### src/rtl/king_move_scanner_if.sv
//==============================================================================
// king_move_scanner_if -- move-select and board-RAM signals of the king scanner
// Rev 1.0 | optional captureMask under KING_CAPTURE_MASK_EN
//==============================================================================
`default_nettype none

interface king_move_scanner_if #(
  parameter int SQ_W = 5
);
  logic            start;
  logic [2:0]      row;
  logic [2:0]      column;
  logic            color;
  logic            busy;
  logic            done;
  logic [7:0]      kingAllow;
  logic            rd_en;
  logic [2:0]      rd_row;
  logic [2:0]      rd_col;
  logic [SQ_W-1:0] rd_data;
`ifdef KING_CAPTURE_MASK_EN
  logic [7:0]      captureMask;

  modport master (
    output start, row, column, color, rd_data,
    input  busy, done, kingAllow, rd_en, rd_row, rd_col, captureMask
  );
  modport slave (
    input  start, row, column, color, rd_data,
    output busy, done, kingAllow, rd_en, rd_row, rd_col, captureMask
  );
`else
  modport master (
    output start, row, column, color, rd_data,
    input  busy, done, kingAllow, rd_en, rd_row, rd_col
  );
  modport slave (
    input  start, row, column, color, rd_data,
    output busy, done, kingAllow, rd_en, rd_row, rd_col
  );
`endif
endinterface

`default_nettype wire

### src/rtl/king_move_scanner.sv
//==============================================================================
// king_move_scanner -- builds the king move mask by scanning 8 neighbours through
// one shared board read port. Rev 1.0 | macro KING_CAPTURE_MASK_EN adds captureMask
//==============================================================================
`default_nettype none

module king_move_scanner #(
  parameter int NUM_DIRS = 8
) (
  input  logic               clk,
  input  logic               reset_n,
  king_move_scanner_if.slave bus
);

  localparam logic [2:0] LAST_DIR = 3'(NUM_DIRS - 1);

  typedef enum logic [1:0] {
    IDLE  = 2'd0,
    SCAN  = 2'd1,
    FLUSH = 2'd2,
    DONE  = 2'd3
  } state_t;

  state_t     state;
  state_t     state_nxt;
  logic       accept;
  logic [2:0] dir;
  logic [2:0] k_row;
  logic [2:0] k_col;
  logic       k_color;
  logic       pend_valid;
  logic [2:0] pend_dir;
  logic [7:0] allow;
  logic       go_up, go_down, go_right, go_left;
  logic       off_board;
  logic [2:0] tgt_row;
  logic [2:0] tgt_col;
  logic       rd_en;

  always_ff @(posedge clk or negedge reset_n) begin
    if (!reset_n) state <= IDLE;
    else          state <= state_nxt;
  end

  always_comb begin
    state_nxt = state;
    accept    = 1'b0;
    case (state)
      IDLE: begin
        if (bus.start) begin
          state_nxt = SCAN;
          accept    = 1'b1;
        end
      end
      SCAN:    if (dir == 3'd0) state_nxt = FLUSH;
      FLUSH:   state_nxt = DONE;
      DONE:    state_nxt = IDLE;
      default: state_nxt = IDLE;
    endcase
  end

  // Edges are excluded before the wrapping 3-bit +/-1 target arithmetic is used.
  always_comb begin
    go_up     = (dir == 3'd7) || (dir == 3'd6) || (dir == 3'd0);
    go_down   = (dir == 3'd4) || (dir == 3'd3) || (dir == 3'd2);
    go_right  = (dir == 3'd6) || (dir == 3'd5) || (dir == 3'd4);
    go_left   = (dir == 3'd2) || (dir == 3'd1) || (dir == 3'd0);
    off_board = (go_up && k_row == 3'd0) || (go_down && k_row == 3'd7) ||
                (go_right && k_col == 3'd7) || (go_left && k_col == 3'd0);
    tgt_row = k_row;
    if (go_up)        tgt_row = k_row - 3'd1;
    else if (go_down) tgt_row = k_row + 3'd1;
    tgt_col = k_col;
    if (go_right)     tgt_col = k_col + 3'd1;
    else if (go_left) tgt_col = k_col - 3'd1;
  end

  assign rd_en         = (state == SCAN) && !off_board;
  assign bus.rd_en     = rd_en;
  assign bus.rd_row    = rd_en ? tgt_row : 3'd0;
  assign bus.rd_col    = rd_en ? tgt_col : 3'd0;
  assign bus.busy      = (state != IDLE);
  assign bus.done      = (state == DONE);
  assign bus.kingAllow = allow;

`ifdef KING_CAPTURE_MASK_EN
  logic [7:0] capture;
  assign bus.captureMask = capture;
`endif

  // Read data for the previous SCAN cycle's direction arrives one cycle later.
  always_ff @(posedge clk or negedge reset_n) begin
    if (!reset_n) begin
      dir        <= LAST_DIR;
      k_row      <= 3'd0;
      k_col      <= 3'd0;
      k_color    <= 1'b0;
      pend_valid <= 1'b0;
      pend_dir   <= 3'd0;
      allow      <= 8'd0;
`ifdef KING_CAPTURE_MASK_EN
      capture    <= 8'd0;
`endif
    end else begin
      pend_valid <= rd_en;
      pend_dir   <= dir;
      if (accept) begin
        k_row   <= bus.row;
        k_col   <= bus.column;
        k_color <= bus.color;
        dir     <= LAST_DIR;
        allow   <= 8'd0;
`ifdef KING_CAPTURE_MASK_EN
        capture <= 8'd0;
`endif
      end else if (state == SCAN) begin
        dir <= dir - 3'd1;
      end
      if (pend_valid) begin
        allow[pend_dir] <= (bus.rd_data[1:0] != {k_color, 1'b1});
`ifdef KING_CAPTURE_MASK_EN
        capture[pend_dir] <= bus.rd_data[0] && (bus.rd_data[1] != k_color);
`endif
      end
    end
  end

endmodule

`default_nettype wire
### src/flat_wrapper.sv
// flat-port wrapper written by rule: the top's interface ports become plain ports
module king_move_scanner_flat 
#(
  parameter int NUM_DIRS = 8
)
  (clk, reset_n, bus_start, bus_row, bus_column, bus_color, bus_rd_data, bus_busy, bus_done, bus_kingAllow, bus_rd_en, bus_rd_row, bus_rd_col);
  king_move_scanner_if bus_i ();
  input  logic clk;
  input  logic reset_n;
  input wire logic [$bits(bus_i.start)-1:0] bus_start;
  input wire logic [$bits(bus_i.row)-1:0] bus_row;
  input wire logic [$bits(bus_i.column)-1:0] bus_column;
  input wire logic [$bits(bus_i.color)-1:0] bus_color;
  input wire logic [$bits(bus_i.rd_data)-1:0] bus_rd_data;
  output wire logic [$bits(bus_i.busy)-1:0] bus_busy;
  output wire logic [$bits(bus_i.done)-1:0] bus_done;
  output wire logic [$bits(bus_i.kingAllow)-1:0] bus_kingAllow;
  output wire logic [$bits(bus_i.rd_en)-1:0] bus_rd_en;
  output wire logic [$bits(bus_i.rd_row)-1:0] bus_rd_row;
  output wire logic [$bits(bus_i.rd_col)-1:0] bus_rd_col;
  assign bus_i.start = bus_start;
  assign bus_i.row = bus_row;
  assign bus_i.column = bus_column;
  assign bus_i.color = bus_color;
  assign bus_i.rd_data = bus_rd_data;
  assign bus_busy = bus_i.busy;
  assign bus_done = bus_i.done;
  assign bus_kingAllow = bus_i.kingAllow;
  assign bus_rd_en = bus_i.rd_en;
  assign bus_rd_row = bus_i.rd_row;
  assign bus_rd_col = bus_i.rd_col;
  king_move_scanner #(.NUM_DIRS(NUM_DIRS)) u_core (.clk(clk), .reset_n(reset_n), .bus(bus_i));
endmodule
### config.mk
export PLATFORM = ihp-sg13g2
export DESIGN_NAME = king_move_scanner_flat
export DESIGN_NICKNAME = d
export VERILOG_FILES = /design/src/rtl/king_move_scanner_if.sv /design/src/rtl/king_move_scanner.sv /design/src/flat_wrapper.sv
export SDC_FILE = /design/constraint.sdc
export NUM_CORES = 1
export LEC_CHECK = 0
export BUFFER_PORTS_ARGS = -buffer_cell sg13g2_buf_2
export CAP_MARGIN = 0
export CELL_PAD_IN_SITES_DETAIL_PLACEMENT = 0
export CELL_PAD_IN_SITES_GLOBAL_PLACEMENT = 1
export CORE_UTILIZATION = 40
export DETAILED_ROUTE_END_ITERATION = 16
export PLACE_DENSITY_LB_ADDON = 0.15
export REMOVE_ABC_BUFFERS = 1
export SKIP_LAST_GASP = 1
export SYNTH_ARGS = -nofsm -noshare
export SYNTH_HDL_FRONTEND = slang
export SYNTH_SLANG_ARGS = --single-unit
### constraint.sdc
create_clock -name clk -period 0.9 [get_ports clk]
set_input_delay 0.045 -clock clk [delete_from_list [all_inputs] [get_ports clk]]
set_output_delay 0.045 -clock clk [all_outputs]
set_load 0.01 [all_outputs]
### ihp-sg13g2_excerpts/config.mk
# Excerpt of ihp-sg13g2/config.mk
# The design's config.mk overrides what is set with ?=.
export DONT_USE_CELLS += \
sg13g2_lgcp_1 \
sg13g2_sighold \
sg13g2_slgcp_1 \
sg13g2_dfrbp_2
export IO_PLACER_V ?= Metal2
export IO_PLACER_H ?= Metal3
export MIN_ROUTING_LAYER    ?= Metal2
export MAX_ROUTING_LAYER    ?= Metal5
### ihp-sg13g2_excerpts/tech.lef
# Excerpt of ihp-sg13g2/lef/sg13g2_tech.lef
LAYER Metal2
  TYPE ROUTING ;
  DIRECTION VERTICAL ;
  PITCH 0.48 ;
  WIDTH 0.20 ;
END Metal2
LAYER Metal3
  TYPE ROUTING ;
  DIRECTION HORIZONTAL ;
  PITCH 0.42 ;
  WIDTH 0.20 ;
END Metal3
LAYER Metal4
  TYPE ROUTING ;
  DIRECTION VERTICAL ;
  PITCH 0.48 ;
  WIDTH 0.20 ;
END Metal4
LAYER Metal5
  TYPE ROUTING ;
  DIRECTION HORIZONTAL ;
  PITCH 0.42 ;
  WIDTH 0.20 ;
END Metal5
# Excerpt of ihp-sg13g2/lef/sg13g2_stdcell.lef
SITE CoreSite
  CLASS CORE ;
  SIZE 0.48 BY 3.78 ;
END CoreSite
### ihp-sg13g2_excerpts/setRC.tcl
# Excerpt of ihp-sg13g2/setRC.tcl
# Resistance in kohm and capacitance in pF, per um of wire. Final timing uses extracted values instead.
set_layer_rc -layer Metal2 -resistance 2.53519E-03 -capacitance 1.69121E-04
set_layer_rc -layer Metal3 -resistance 1.54329E-03 -capacitance 1.82832E-04
set_layer_rc -layer Metal4 -resistance 6.31424E-04 -capacitance 1.66454E-04
set_layer_rc -layer Metal5 -resistance 6.84051E-04 -capacitance 8.57431E-05
set_wire_rc -signal -resistance 2.07259E-03 -capacitance 1.73072E-04
set_wire_rc -clock -resistance 2.48603E-03 -capacitance 1.44812E-04
### ihp-sg13g2_excerpts/cells.lib
/* Excerpt of the cell library that the flow read, with its values unchanged. Cells: for some kinds
   of gate, the type with the most total area after synthesis (run 1). It also covers part of the
   worst setup path after layout (run 1). Delay tables are given for some arcs of that path. Further
   tables are examples, with their first few index points only. Everything else is left out. */
/* ihp-sg13g2/lib/sg13g2_stdcell_typ_1p20V_25C.lib */
library (sg13g2_stdcell_typ_1p20V_25C) {
  delay_model : table_lookup;
  capacitive_load_unit (1,pf);
  leakage_power_unit : "1pW";
  time_unit : "1ns";
  voltage_unit : "1V";
  nom_temperature : 25;
  nom_voltage : 1.2;
  operating_conditions (sg13g2_stdcell_typ_1p20V_25C) {
    process : 1;
    temperature : 25;
    voltage : 1.2;
  }
  lu_table_template (TIMING_DELAY_7x7ds1) {
    variable_1 : input_net_transition;
    variable_2 : total_output_net_capacitance;
  }
  power_lut_template (passive_POWER_7x1ds1) {
    variable_1 : input_transition_time;
  }
  cell (sg13g2_dfrbpq_1) {
    area : 48.9888;
    cell_leakage_power : 510.516;
    pin (Q) {
      direction : "output";
      function : "IQ";
    }
    pin (CLK) {
      direction : "input";
      capacitance : 0.00276968;
      internal_power () {
        rise_power (passive_POWER_7x1ds1) {
          index_1 ("0.0186, 0.0966");
          values ( \
            "0.0110468, 0.0106605" \
          );
        }
      }
    }
    pin (D) {
      direction : "input";
      capacitance : 0.00141962;
    }
    pin (RESET_B) {
      direction : "input";
      capacitance : 0.00508666;
    }
    ff (IQ,IQN) {
      clear : "RESET_B'";
      clocked_on : "CLK";
      next_state : "D";
    }
  }
  cell (sg13g2_dfrbpq_2) {
    area : 50.8032;
    pin (Q) {
      direction : "output";
      function : "IQ";
      timing () {
        related_pin : "CLK";
        timing_sense : non_unate;
        timing_type : rising_edge;
        cell_fall (TIMING_DELAY_7x7ds1) {
          index_1 ("0.0186, 0.0966, 0.174, 0.3294, 0.6408, 1.263, 2.5074");
          index_2 ("0.001, 0.0468, 0.078, 0.1296, 0.216, 0.36, 0.6");
          values ( \
            "0.166796, 0.229169, 0.264228, 0.321604, 0.417295, 0.576601, 0.841756", \
            "0.204373, 0.266674, 0.301771, 0.359087, 0.454836, 0.614001, 0.879566", \
            "0.229688, 0.291984, 0.327085, 0.384473, 0.480137, 0.639458, 0.904642", \
            "0.266348, 0.328652, 0.363775, 0.42114, 0.516847, 0.676008, 0.941281", \
            "0.317347, 0.379652, 0.414753, 0.472102, 0.567793, 0.727, 0.992259", \
            "0.386113, 0.448498, 0.483598, 0.540978, 0.636648, 0.795895, 1.06114", \
            "0.47277, 0.535037, 0.570129, 0.627507, 0.723248, 0.882508, 1.14765" \
          );
        }
      }
    }
    pin (CLK) {
      direction : "input";
      capacitance : 0.00277906;
    }
    pin (D) {
      direction : "input";
      capacitance : 0.00142328;
    }
    pin (RESET_B) {
      direction : "input";
      capacitance : 0.00513072;
    }
    ff (IQ,IQN) {
      clear : "RESET_B'";
      clocked_on : "CLK";
      next_state : "D";
    }
  }
  cell (sg13g2_mux2_1) {
    area : 18.144;
    cell_leakage_power : 246.339;
    pin (X) {
      direction : "output";
      function : "(!S*A0)+(S*A1)";
    }
    pin (A0) {
      direction : "input";
      capacitance : 0.00278055;
    }
    pin (A1) {
      direction : "input";
      capacitance : 0.00288461;
    }
    pin (S) {
      direction : "input";
      capacitance : 0.00505031;
    }
  }
  cell (sg13g2_nand3_1) {
    area : 9.072;
    cell_leakage_power : 87.1848;
    pin (Y) {
      direction : "output";
      function : "!(A*B*C)";
    }
    pin (A) {
      direction : "input";
      capacitance : 0.00287977;
    }
    pin (B) {
      direction : "input";
      capacitance : 0.00300949;
    }
    pin (C) {
      direction : "input";
      capacitance : 0.00297917;
    }
  }
  cell (sg13g2_nor2b_2) {
    area : 12.7008;
    pin (Y) {
      direction : "output";
      function : "!(A+!B_N)";
      timing () {
        related_pin : "B_N";
        timing_sense : positive_unate;
        timing_type : combinational;
        cell_rise (TIMING_DELAY_7x7ds1) {
          index_1 ("0.0186, 0.0966, 0.174, 0.3294, 0.6408, 1.263, 2.5074");
          index_2 ("0.001, 0.0468, 0.078, 0.1296, 0.216, 0.36, 0.6");
          values ( \
            "0.0785573, 0.213982, 0.30378, 0.452294, 0.700361, 1.11411, 1.80351", \
            "0.116584, 0.252127, 0.34221, 0.490906, 0.739416, 1.15316, 1.84362", \
            "0.14183, 0.278166, 0.368214, 0.51686, 0.765546, 1.17908, 1.86885", \
            "0.178896, 0.316831, 0.406917, 0.555457, 0.803968, 1.21797, 1.90772", \
            "0.230183, 0.372619, 0.462722, 0.611102, 0.859727, 1.27363, 1.96328", \
            "0.299348, 0.451771, 0.541562, 0.690273, 0.938432, 1.35275, 2.04218", \
            "0.39223, 0.563752, 0.653312, 0.801278, 1.05065, 1.46385, 2.15312" \
          );
        }
      }
    }
    pin (A) {
      direction : "input";
      capacitance : 0.00567165;
    }
    pin (B_N) {
      direction : "input";
      capacitance : 0.00268047;
    }
  }
}
---- After elaboration in Yosys (flattened, before gate mapping) ----
Index checks and enable logic that the tools add are counted.
storage, ports and cells
  output and inout bits ................... 17
  bits of input ports ..................... 15
  flip-flop bits (word level) ............. 24
operators by class
  $lt $le $gt $ge ......................... 2
  add/subtract/negate cells ............... 5
  eq/ne operators ......................... 15
  multiplexer cells ....................... 18
  reduce and logical (&&, ||, !) cells .... 25
operator list
  cell                                                                                 count
  3-bit two-way mux                                                                    8
  3-bit == test, second input constant                                                 6
  8-bit two-way mux                                                                    2
  1-bit logical OR                                                                     11
  3-bit zero test                                                                      3
  3-bit by 1-bit subtractor with 3-bit output, second input constant                   3
  8-bit bitwise mux                                                                    1
  2-bit case mux with 4 select lines                                                   1
  3-bit by 1-bit adder with 3-bit output, second input constant                        2
  3-bit by 2-bit == test with 1-bit output, second input constant                      2
  1-bit logical AND                                                                    6
  2-bit == test, second input constant                                                 2
  3-bit by 4-bit less-than comparator with 1-bit output, second input constant         1
  2-bit two-way mux                                                                    2
  2-bit nonzero test                                                                   2
  1-bit demux with 3-bit select                                                        1
  3-bit by 1-bit == test with 1-bit output, second input constant                      1
  3-bit by 1-bit greater-or-equal comparator with 1-bit output, second input constant  1
  1-bit two-way mux                                                                    3
  2-bit by 1-bit == test with 1-bit output, second input constant                      1
  2-bit zero test                                                                      1
  2-bit by 1-bit inequality test with 1-bit output, second input constant              1
  2-bit inequality test                                                                1
  2-bit inequality test, second input constant                                         1
  2 further kinds                                                                      2

---- Depth between registers and ports, before layout ----
Gate-level depths: netlist (run 1).
  word-level depth ........................ 10
  gate-level depth with buffers ........... 6
  mapped depth without buffers ............ 5

---- Least setup slack after synthesis (run 1) ----
OpenSTA, ideal clock, no wires.
  kind .................................... reg2out
  start ................................... register u_core.dir[1]
  end ..................................... output bus_rd_col[1]
  arrival time ............................ 0.788 ns
  buffers on the path ..................... 1
  setup slack ............................. 0.067 ns
  cell stages (with the launch flop) ...... 7
  cells stage by stage .................... dfrbpq_1 buf_16 nand2b_1 a21o_1 o21ai_1 nor2b_2 nor2b_1
on the way
  word-level cells in the longest chain between the ends .. 10
  elaborated cells on any way between the ends .. 28
  those cells by class .................... 7 x eq/ne; 3 x mux; 18 x reduce/logical
RTL lines
  item                                              RTL line                                          text
  start, declared                                   king_move_scanner.sv:27                           logic [2:0] dir;
  start signal, assigned                            king_move_scanner.sv:117                          dir <= dir - 3'd1;
  3-bit == test, or another cell as far along       king_move_scanner.sv:64                           go_up = (dir == 3'd7) || (dir == 3'd6) || (dir == 3'd0);
  1-bit logical OR (on tied branches) (2 in a row)  king_move_scanner.sv:64, king_move_scanner.sv:65
  1-bit logical AND                                 king_move_scanner.sv:68                           off_board = (go_up && k_row == 3'd0) || (go_down && k_row == 3'd7) ||
  1-bit logical OR (2 in a row)                     king_move_scanner.sv:68
  1-bit logical OR (*)                              king_move_scanner.sv:69                           (go_right && k_col == 3'd7) || (go_left && k_col == 3'd0);
  1-bit zero test (*)                               king_move_scanner.sv:78                           assign rd_en = (state == SCAN) && !off_board;
  1-bit logical AND (*)                             king_move_scanner.sv:78
  net bus_rd_en                                     flat_wrapper.sv:18                                output wire logic [$bits(bus_i.rd_en)-1:0] bus_rd_en;
  3-bit two-way mux (*)                             king_move_scanner.sv:81                           assign bus.rd_col = rd_en ? tgt_col : 3'd0;
  end, declared                                     flat_wrapper.sv:20                                output wire logic [$bits(bus_i.rd_col)-1:0] bus_rd_col;
Mark *: on every way through the listed nets, which the timed path passes. The rest lies on a longest branch.

---- Worst setup path after layout (run 1) ----
  start ................................... register u_core.dir[2]
  end ..................................... output bus_rd_col[1]
on the way
  word-level cells in the longest chain between the ends .. 10
  elaborated cells on any way between the ends .. 28
  those cells by class .................... 7 x eq/ne; 3 x mux; 18 x reduce/logical
RTL lines
  item                                              RTL line
  3-bit == test, or another cell as far along       king_move_scanner.sv:64
  1-bit logical OR (on tied branches) (2 in a row)  king_move_scanner.sv:64, king_move_scanner.sv:65
  1-bit logical AND                                 king_move_scanner.sv:68
  1-bit logical OR (2 in a row)                     king_move_scanner.sv:68
  1-bit logical OR                                  king_move_scanner.sv:69
  1-bit zero test                                   king_move_scanner.sv:78
  1-bit logical AND                                 king_move_scanner.sv:78
  3-bit two-way mux (*)                             king_move_scanner.sv:81
Mark *: on every way between the ends. The rest lies on a longest branch, timed or not.

---- Cells and area after synthesis (run 1), for the excerpt's cell types ----
instances and area
  cell                           count  area (um^2)
  dfrbpq_1                       24     1175.7
  nand3_1                        18     163.3
  mux2_1                         8      145.2
  nor2b_2                        1      12.7
  types not in the excerpt (23)  87     879.9
  all cells                      138    2376.8

---- Slew, load and delay along the final worst setup path (run 1) ----
With extracted wires. A load is pins plus wire; the timer also models wire resistance, so a delay can differ from the table's value at that load.
start of the path
  kind .................................... reg2out
  launch clock arrival .................... 0.1876 ns
arcs
  cell      timing arc  transitions  wire delay to the input (ns)  input transition (ns)  load capacitance (pF)  arc delay (ns)
  dfrbpq_2  CLK->Q      rise->fall   0.0000                        0.0432                 0.0185                 0.2024
  buf_8     A->X        fall->fall   0.0002                        0.0411                 0.0198                 0.0804
  nor2b_1   B_N->Y      fall->fall   0.0003                        0.0235                 0.0037                 0.0674
  a22oi_1   B2->Y       fall->rise   0.0000                        0.0261                 0.0046                 0.0729
  o21ai_1   A2->Y       rise->fall   0.0000                        0.0808                 0.0112                 0.1049
  nor2b_2   A->Y        fall->rise   0.0002                        0.0835                 0.0347                 0.1568
  nor2b_2   B_N->Y      rise->rise   0.0006                        0.1623                 0.0033                 0.1448
  buf_2     A->X        rise->rise   0.0000                        0.0388                 0.0126                 0.0836
end of the path
  arrival time ............................ 1.1024 ns
  data required time ...................... 0.8550 ns
  setup slack ............................. -0.2474 ns

==> qor.yml, run 1 <==
outcome:
  run_status: "complete, but fails checks"
  violations: "setup timing"
sta:
  rsz0062_at_grt: "true"
  drv_fanout: 0
  setup-tns-final_ns: -1.52
  timing.fmax_mhz: 872
  finalClockSkew_ns: 0.000755
  period_minus_slack_ns: 1.15
  hold_viol_final: 0
  setup_viol_count_final: 7
  period_share_pct: 127
  worstMarginPinSlew_ns: 0.237
  maxSlewViolCount: 0
  hold_slack_ns: 0.0318
  setup_slack_ns: -0.247
  slew_headroom_pct: 90.6
finish:
  regArea_um2: 1180
  final_util_pct: 50.0
  layout_commonest_cell: "buf_2"
  postLayoutCellArea_um2: 2900
  layout_common_cells: "buf_2 (33), buf_1 (25), dfrbpq_1 (20), nand3_1 (18), o21ai_1 (15)"
  nets: 217
  multiInputGateArea_um2: 1090
  instances_no_fill: 200
  antenna_cells: 0
  drive_gt1_share_pct: 26.0
  n_fill_cell: 366
  syn_to_final_growth_pct: 22.1
cts:
  path_clk_slew_ns: 0.04
  cts_tree: "done"
  h-tree-depth: 2
  cts_hold_buf: 0
  insertion_delay_ns: 0.19
  clock-sinks: 24
  cts-root-buf: "buf_4"
  numCtsBuffers: 5
  clk_path_buf_depth: 2
global_routing:
  antenna_found_initial: 0
  track_usage_pct: 4.82
  grt-ovfl-total: 0
  grt_pass1_wl_um: 6650
  grt_max_degree: 9
  grt_pass1_vias: 1102
floorplanning:
  taps: 0
  fp.coreArea_um2: 5810
  die_h_um: 112
  start_util_pct: 40.9
  die_w_um: 112
  fp.dieArea_um2: 12600
  row_count: 20
  io_pins: 32
power:
  power_leakage_nw: 193
  total_power_mw: 5.07
  ir_worst_vdd_v: 0.0119
  power.density_nw_per_um2: 1750
route:
  wirelength_metal2_um: 2400
  ant_nets: 0
  wl_metal4_um: 29
  highest-signal-layer: "Metal4"
  vias_per_cell: 5.37
  vias: 1074
  dr.pass1.iters: 4
  avgRoutedWirePerCell_um: 20.9
  drt-initial-drc-count: 73
  wl_metal3_um: 1750
  route.detailed.drc: 0
  drt-total-wl_um: 4170
setup_path:
  path_common_cell: "nor2b_2"
  worstSetupPathType: "flip-flop to primary output"
  cp_top_family: "simple AND/OR/NAND/NOR gates"
  start_kind: "flip-flop"
  worstSetupEndpointType: "primary output"
  crit_buf_inv: 2
  cpPeakStageDelay_ns: 0.20
  worstPathCellList: "buf_8 > nor2b_1 > a22oi_1 > o21ai_1 > nor2b_2 > nor2b_2 > buf_2"
  cp_data_arrival_time_ns: 1.10
  worstPathRequired_ns: 0.85
  worstPathMaxFanout: 7
  cp_slowest_cell: "dfrbpq_2"
placement:
  gp_congestion: 0.478
  placed_area_um2: 2780
  dp_hpwl_um: 3340
  port_buffers: 28
  dpl_worst_slack_ns: -0.0762
  dp_cells: 194
min_path:
  hold_path_class: "primary input to flip-flop"
synth:
  synth_area_um2: 2380
  synthDistinctLibCells: 27
  seq_area_frac_synth_pct: 49.5
  synthCells: 138
  synth_seq_cells: 24
  synth_warnings: 1
  syn_area_per_cell_um2: 17.2
job:
  cap_violations: 0
==> metal layers <==
layer	GRT usage [%]	vias up
Metal3	7.05	4
Metal4	0	0
Metal1	-	619
Metal2	13.0	451
Metal5	0	-
==> timing repair <==
item / in CTS / in global routing
setup buffers: 1 / 1
resized for setup: 5 / 6
setup endpoints to repair: 8 / 9
pin swaps: 4 / 4
hold endpoints to repair: 0 / 0
==> cells by family (layout without fill, tap and decap cells) <==
group / count (synthesis) / in the layout / share of synthesized area (%)
simple gates: 67 / 67 / 25.2
flops: 24 / 24 / 49.5
compound gates: 23 / 23 / 9.31
xor+xnor: 8 / 8 / 4.89
mux: 8 / 8 / 6.11
buf+inv: 8 / 70 / 5.04
==> flip-flops by register name, summed over array words and instances (netlist names) <==
name / flops
u_core.k_col: 3
u_core.pend_valid: 1
u_core.k_color: 1
u_core.bus.kingAllow: 8
u_core.state: 2
u_core.pend_dir: 3
u_core.k_row: 3
u_core.dir: 3
==> synthesized netlist by cell type <==
master	number	area share, %
nor2_1	8	2.4
o21ai_1	15	5.7
nor2b_2	1	0.53
nand2_2	1	0.46
or2_1	2	0.76
inv_1	4	0.92
xor2_1	1	0.61
a22oi_1	2	0.91
nand2_1	9	2.7
nand3_1	18	6.9
nand3b_1	1	0.53
dfrbpq_1	24	49
xnor2_1	7	4.3
nor3_1	2	0.76
a21o_1	1	0.53
nand2b_1	5	1.9
and2_1	6	2.3
buf_16	1	1.9
nand4_1	2	0.92
nand2b_2	1	0.61
mux2_1	8	6.1
a221oi_1	1	0.61
buf_4	2	1.2
buf_8	1	0.99
a21oi_1	4	1.5
nor2b_1	9	3.4
nor2_2	2	0.92
==> worst paths after layout <==
path | endpoint | cells past startpoint | slack (ns) | start
worst max-delay path | bus_rd_col[1] | 7 | -0.25 | u_core.dir[2]
worst min-delay path | u_core.dir[2] | 2 | 0.03 | bus_start
worst max register to register | u_core.pend_valid | 6 | 0 | u_core.dir[2]
worst min register to register | u_core.bus.kingAllow[6] | 2 | 0.29 | u_core.bus.kingAllow[6]
max in group asynchronous | u_core.k_color | 2 | 0.56 | reset_n
min in group asynchronous | u_core.k_col[1] | 1 | 0.04 | reset_n
==> power breakdown <==
part | internal (mW) | total (mW) | switching, mW
Combinational | 1.20 | 2.30 | 1.10
Clock | 0.205 | 0.418 | 0.213
Sequential | 2.10 | 2.35 | 0.245
Total | 3.51 | 5.07 | 1.55
==> area by class of cell <==
| cell class | count | share of cell area [%] |
|---|---|---|
| sequential | 24 | 40.8 |
| multi-input combinational | 106 | 37.6 |
| timing repair buffer | 61 | 18.4 |
| clock buffer | 5 | 2.50 |
| inverter | 4 | 0.750 |
==> worst reg2reg max path: cells and delay by family (launching register included) <==
kind,cells,stage delay (ns)
and+or+nand+nor,2,0.23
DFF,1,0.20
buffers and inverters,2,0.18
AOI/OAI and AO/OA,2,0.17
No activity file was read; power rests on OpenSTA's default activity.
==> run 2, diff against run 1 <==
- CORE_ASPECT_RATIO: not set -> 1.5
==> run 2 against run 1 <==
The run still ends with setup timing unresolved. Final cell count increased by 1.5%. Sequential power about the same. Die area up 0.89%. Critical path type unchanged.
==> qor.yml, run 2 (synthesis gave the netlist of run 1 again) <==
outcome:
  violations: "setup timing"
  run_status: "complete, but fails checks"
floorplanning:
  die_h_um: 129
  start_util_pct: 42.0
  fp.coreArea_um2: 5660
  die_w_um: 97.9
  taps: 0
  row_count: 24
  io_pins: 32
  fp.dieArea_um2: 12700
job:
  cap_violations: 0
sta:
  period_share_pct: 124
  drv_fanout: 0
  slew_headroom_pct: 90.6
  period_minus_slack_ns: 1.12
  rsz0062_at_grt: "true"
  hold_viol_final: 0
  setup_viol_count_final: 7
  timing.fmax_mhz: 896
  worstMarginPinSlew_ns: 0.237
  finalClockSkew_ns: 0.00443
  maxSlewViolCount: 0
  setup_slack_ns: -0.217
cts:
  h-tree-depth: 2
  path_clk_slew_ns: 0.05
  cts_hold_buf: 0
  cts_tree: "done"
  cts-root-buf: "buf_4"
  clock-sinks: 24
  numCtsBuffers: 5
  clk_path_buf_depth: 2
  insertion_delay_ns: 0.19
global_routing:
  grt_pass1_vias: 1156
  grt_max_degree: 9
  grt_pass1_wl_um: 7090
  metal3_usage_pct: 6.90
  grt-ovfl-total: 0
  gr-usage-metal2_pct: 15.9
  antenna_found_initial: 0
  track_usage_pct: 5.39
  metal4_usage_pct: 0
  grt-busiest-layer: "Metal2"
finish:
  postLayoutCellArea_um2: 3000
  nets: 220
  final_util_pct: 52.9
  drive_gt1_share_pct: 28.6
  largest_reg_flops: 8
  syn_to_final_growth_pct: 26.0
  layout_common_cells: "buf_2 (34), buf_1 (24), nand3_1 (18), dfrbpq_1 (18), o21ai_1 (15)"
  antenna_cells: 0
  layout_commonest_cell: "buf_2"
placement:
  port_buffers: 28
  placed_area_um2: 2800
  gp_congestion: 0.480
  dp_hpwl_um: 3590
route:
  drt-initial-drc-count: 132
  drt-total-wl_um: 4490
  route.detailed.drc: 0
  vias_per_cell: 5.67
  vias: 1152
  dr.pass1.iters: 4
  avgRoutedWirePerCell_um: 22.1
  ant_nets: 0
setup_path:
  cp-startpoint: "u_core.dir[2]"
  r2r-start: "u_core.state[1]"
  worstSetupPathType: "flip-flop to primary output"
  crit_buf_inv: 2
  cpPeakStageDelay_ns: 0.20
  cp_top_family: "simple AND/OR/NAND/NOR gates"
  cp_data_arrival_time_ns: 1.07
  worstPathMaxFanout: 7
  cp_slowest_cell: "dfrbpq_2"
  start_kind: "flip-flop"
  worstSetupEndpointType: "primary output"
  worstPathRequired_ns: 0.85
  path_common_cell: "buf_2"
  worstPathCellList: "buf_2 > nand3_1 > o21ai_1 > a21oi_1 > nor2b_2 > nor2b_1 > buf_2"
power:
  total_power_mw: 5.21
  power_leakage_nw: 177
  ir_worst_vdd_v: 0.00935
  power.density_nw_per_um2: 1740
min_path:
  min-delay-start: "bus_start"
  hold_path_class: "primary input to flip-flop"
[run 2: cell count changes in the layout (fill, tap and decap cells not counted)]
cell      before  now
buf_8          1    6
buf_4          7    5
dfrbpq_1      20   18
dfrbpq_2       4    6
buf_1         25   24
buf_2         33   34
inv_1          4    3
inv_2          0    1
nor2b_1        8    9
nor2b_2        2    1
[run 2: worst reg2reg max path: cells and delay by family, from the launching register on]
family / cells / stage delay (ns)
DFF: 1 / 0.19
muxes: 1 / 0.13
buffers and inverters: 2 / 0.21
and+or+nand+nor: 2 / 0.23
[run 2: power by group]
part | internal (mW) | switching, mW
clock network | 0.205 | 0.222
logic | 1.28 | 1.14
registers | 2.11 | 0.255
total | 3.60 | 1.61
[run 2: final timing paths]
kind / end / slack (ns) / cells past startpoint
worst max-delay path: bus_rd_col[1] / -0.22 / 7
worst min-delay path: u_core.dir[2] / 0.01 / 2
worst max register to register: u_core.k_row[2] / 0.02 / 5
worst min register to register: u_core.bus.kingAllow[4] / 0.29 / 2
max in group asynchronous: u_core.k_color / 0.56 / 2
min in group asynchronous: u_core.state[1] / 0.03 / 1
[run 2: cell type report]
class | instances | area (um2)
Clock buffer | 5 | 72.6
Fill cell | 362 | 2670
Inverter | 4 | 23.6
Multi-Input combinational cell | 106 | 1090
Sequential cell | 24 | 1190
Timing Repair Buffer | 64 | 624
[run 2: layer usage]
layer   part of all wire (%)  routed length, um
Metal2                    62               2790
Metal5                     0                  0
Metal3                    36               1640
Metal4                   1.4                 65
[run 2: per-stage QoR]
step                      instances  hold WS, ns  setup WS, ns   TNS, ns
after floorplan                 134        0.125       0.00635         0
after global placement          197        0.212      -0.00443  -0.00443
after detailed placement        197        0.214       -0.0247   -0.0608
after CTS                       203      0.00267        -0.243     -1.54
after global routing            203     0.000277        -0.323     -2.50
final                           203      0.00993        -0.217     -1.36
[run 2: what timing repair did]
item                       in CTS  in global routing
resized for setup               6                 15
pin swaps                       2                  6
setup endpoints to repair      11                 19
setup buffers                   1                  0
==> run 3, diff against run 2 <==
- clock period: 0.9 -> 1.2 ns (I/O delays scaled with it)
==> run 3 against run 2 <==
The run now ends clean. Non-clock buffer count is 17 lower. Worst setup slack better by 0.24 ns. Final cell count is 8.4% lower. First-iteration DRC count is 78% lower. Critical path type unchanged. Largest cell class unchanged. Largest power group is now registers.
==> qor.yml, run 3 (synthesis gave the netlist of run 1 again) <==
cts:
  clk_path_buf_depth: 2
  clock-sinks: 24
  h-tree-depth: 2
  path_clk_slew_ns: 0.04
  cts-root-buf: "buf_4"
  cts_tree: "done"
  numCtsBuffers: 5
  insertion_delay_ns: 0.19
  cts_hold_buf: 0
global_routing:
  antenna_found_initial: 0
  track_usage_pct: 5.22
  grt-ovfl-total: 0
  grt_pass1_wl_um: 6930
  grt_pass1_vias: 1087
  grt_max_degree: 9
setup_path:
  r2r_setup_slack_ns: 0.26
  worstPathMaxFanout: 7
  rr_worst_depth: 3
  start_kind: "flip-flop"
  worstSetupEndpointType: "primary output"
  cp-startpoint: "u_core.dir[1]"
  worstPathRequired_ns: 1.14
  rr_endpoint: "u_core.bus.kingAllow[2]"
  r2r-start: "u_core.pend_valid"
  cp_data_arrival_time_ns: 1.11
  worstSetupPathType: "flip-flop to primary output"
min_path:
  min_delay_worst_endpoint: "u_core.dir[2]"
  worstHoldPathCells: 2
  hold_path_class: "primary input to flip-flop"
  min-delay-start: "bus_start"
placement:
  dp_hpwl_um: 3410
  gp_congestion: 0.484
  port_buffers: 28
  placed_area_um2: 2620
floorplanning:
  io_pins: 32
  die_h_um: 129
  die_w_um: 97.9
  fp.coreArea_um2: 5660
  start_util_pct: 42.0
  row_count: 24
  taps: 0
  fp.dieArea_um2: 12700
sta:
  hold_slack_ns: 0.0331
  setup_viol_count_final: 0
  period_share_pct: 97.8
  worstMarginPinSlew_ns: 0.214
  rsz0062_at_grt: "true"
  period_minus_slack_ns: 1.17
  setup-tns-final_ns: 0
  maxSlewViolCount: 0
  drv_fanout: 0
  timing.fmax_mhz: 852
  hold_viol_final: 0
  slew_headroom_pct: 91.5
  finalClockSkew_ns: 0.00274
route:
  vias: 1096
  drt-initial-drc-count: 29
  avgRoutedWirePerCell_um: 23.6
  drt-total-wl_um: 4400
  wirelength_metal2_um: 2760
  wl_metal3_um: 1600
  ant_nets: 0
  dr.pass1.iters: 4
  vias_per_cell: 5.89
  wl_metal4_um: 37
  route.detailed.drc: 0
finish:
  nets: 203
  regArea_um2: 1190
  layout_commonest_cell: "buf_2"
  antenna_cells: 0
  multiInputGateArea_um2: 1080
  final_util_pct: 49.1
  n_fill_cell: 359
  syn_to_final_growth_pct: 16.9
  layout_common_cells: "buf_2 (29), nand3_1 (18), buf_1 (17), o21ai_1 (15), dfrbpq_1 (15)"
  largest_reg_flops: 8
  drive_gt1_share_pct: 26.3
  postLayoutCellArea_um2: 2780
outcome:
  run_status: "finished, final reports clean"
power:
  ir_worst_vdd_v: 0.00667
  power.density_nw_per_um2: 1340
  power_leakage_nw: 189
job:
  cap_violations: 0
## run 3: changes by cell type in the layout (fill, tap and decap cells not counted)
cell and delta:
buf_8 -5, buf_2 -5, nor3_1 +1, nor3_2 -1, dfrbpq_1 -3, dfrbpq_2 +3, inv_2 -1, inv_1 +1
buf_1 -7
## run 3: repair_timing
item | 4_1_cts | 5_1_grt
setup buffers | 2 | 5
gates cloned | 0 | 0
endpoints found under the setup margin | 7 | 6
resized for setup | 6 | 6
pin swaps | 0 | 7
## run 3: where the power goes
part | internal (mW) | switching, mW
clock network | 0.153 | 0.159
logic | 0.799 | 0.784
registers | 1.59 | 0.230
## run 3: metrics by stage
| stage | power (mW) | cells | setup slack (ns) |
|---|---|---|---|
| finish | 3.72 | 186 | 0.0268 |
| global placement | 3.28 | 174 | 0.166 |
| floorplan | 2.73 | 134 | 0.291 |
| CTS | 3.69 | 181 | 0.00282 |
| detailed placement | 3.31 | 174 | 0.120 |
| global route | 3.98 | 186 | -0.0641 |
## run 3: metal layers
layer	up-vias	part of all wire, %	global-route usage (%)
Metal3	12	36	6.84
Metal2	489	63	15.2
Metal1	595	-	-
Metal5	-	0	0
Metal4	0	0.84	0
## run 3: worst max-delay path: stages (launching register included)
cell      delay [ns]
dfrbpq_2        0.22
buf_2           0.11
o21ai_1         0.07
a21oi_1         0.08
nor2b_2         0.22
nor2b_1         0.14
buf_2           0.09
## run 3: layout make-up
| cell class | instances | share of cell area, % |
|---|---|---|
| Inverter | 4 | 0.784 |
| Timing Repair Buffer | 47 | 14.8 |
| Sequential cell | 24 | 42.9 |
| Clock buffer | 5 | 2.61 |
| Multi-Input combinational cell | 106 | 38.9 |
## run 3: worst max-delay path by stage
stage                                to  slack (ns)  depth (start not counted)
after floorplan           bus_rd_col[1]        0.29                          5
after global placement    bus_rd_col[1]        0.17                          6
after detailed placement  bus_rd_col[1]        0.12                          6
after CTS                 bus_rd_col[1]       0.003                          6
after global routing      bus_rd_col[1]       -0.06                          6
final                     bus_rd_col[1]        0.03                          6
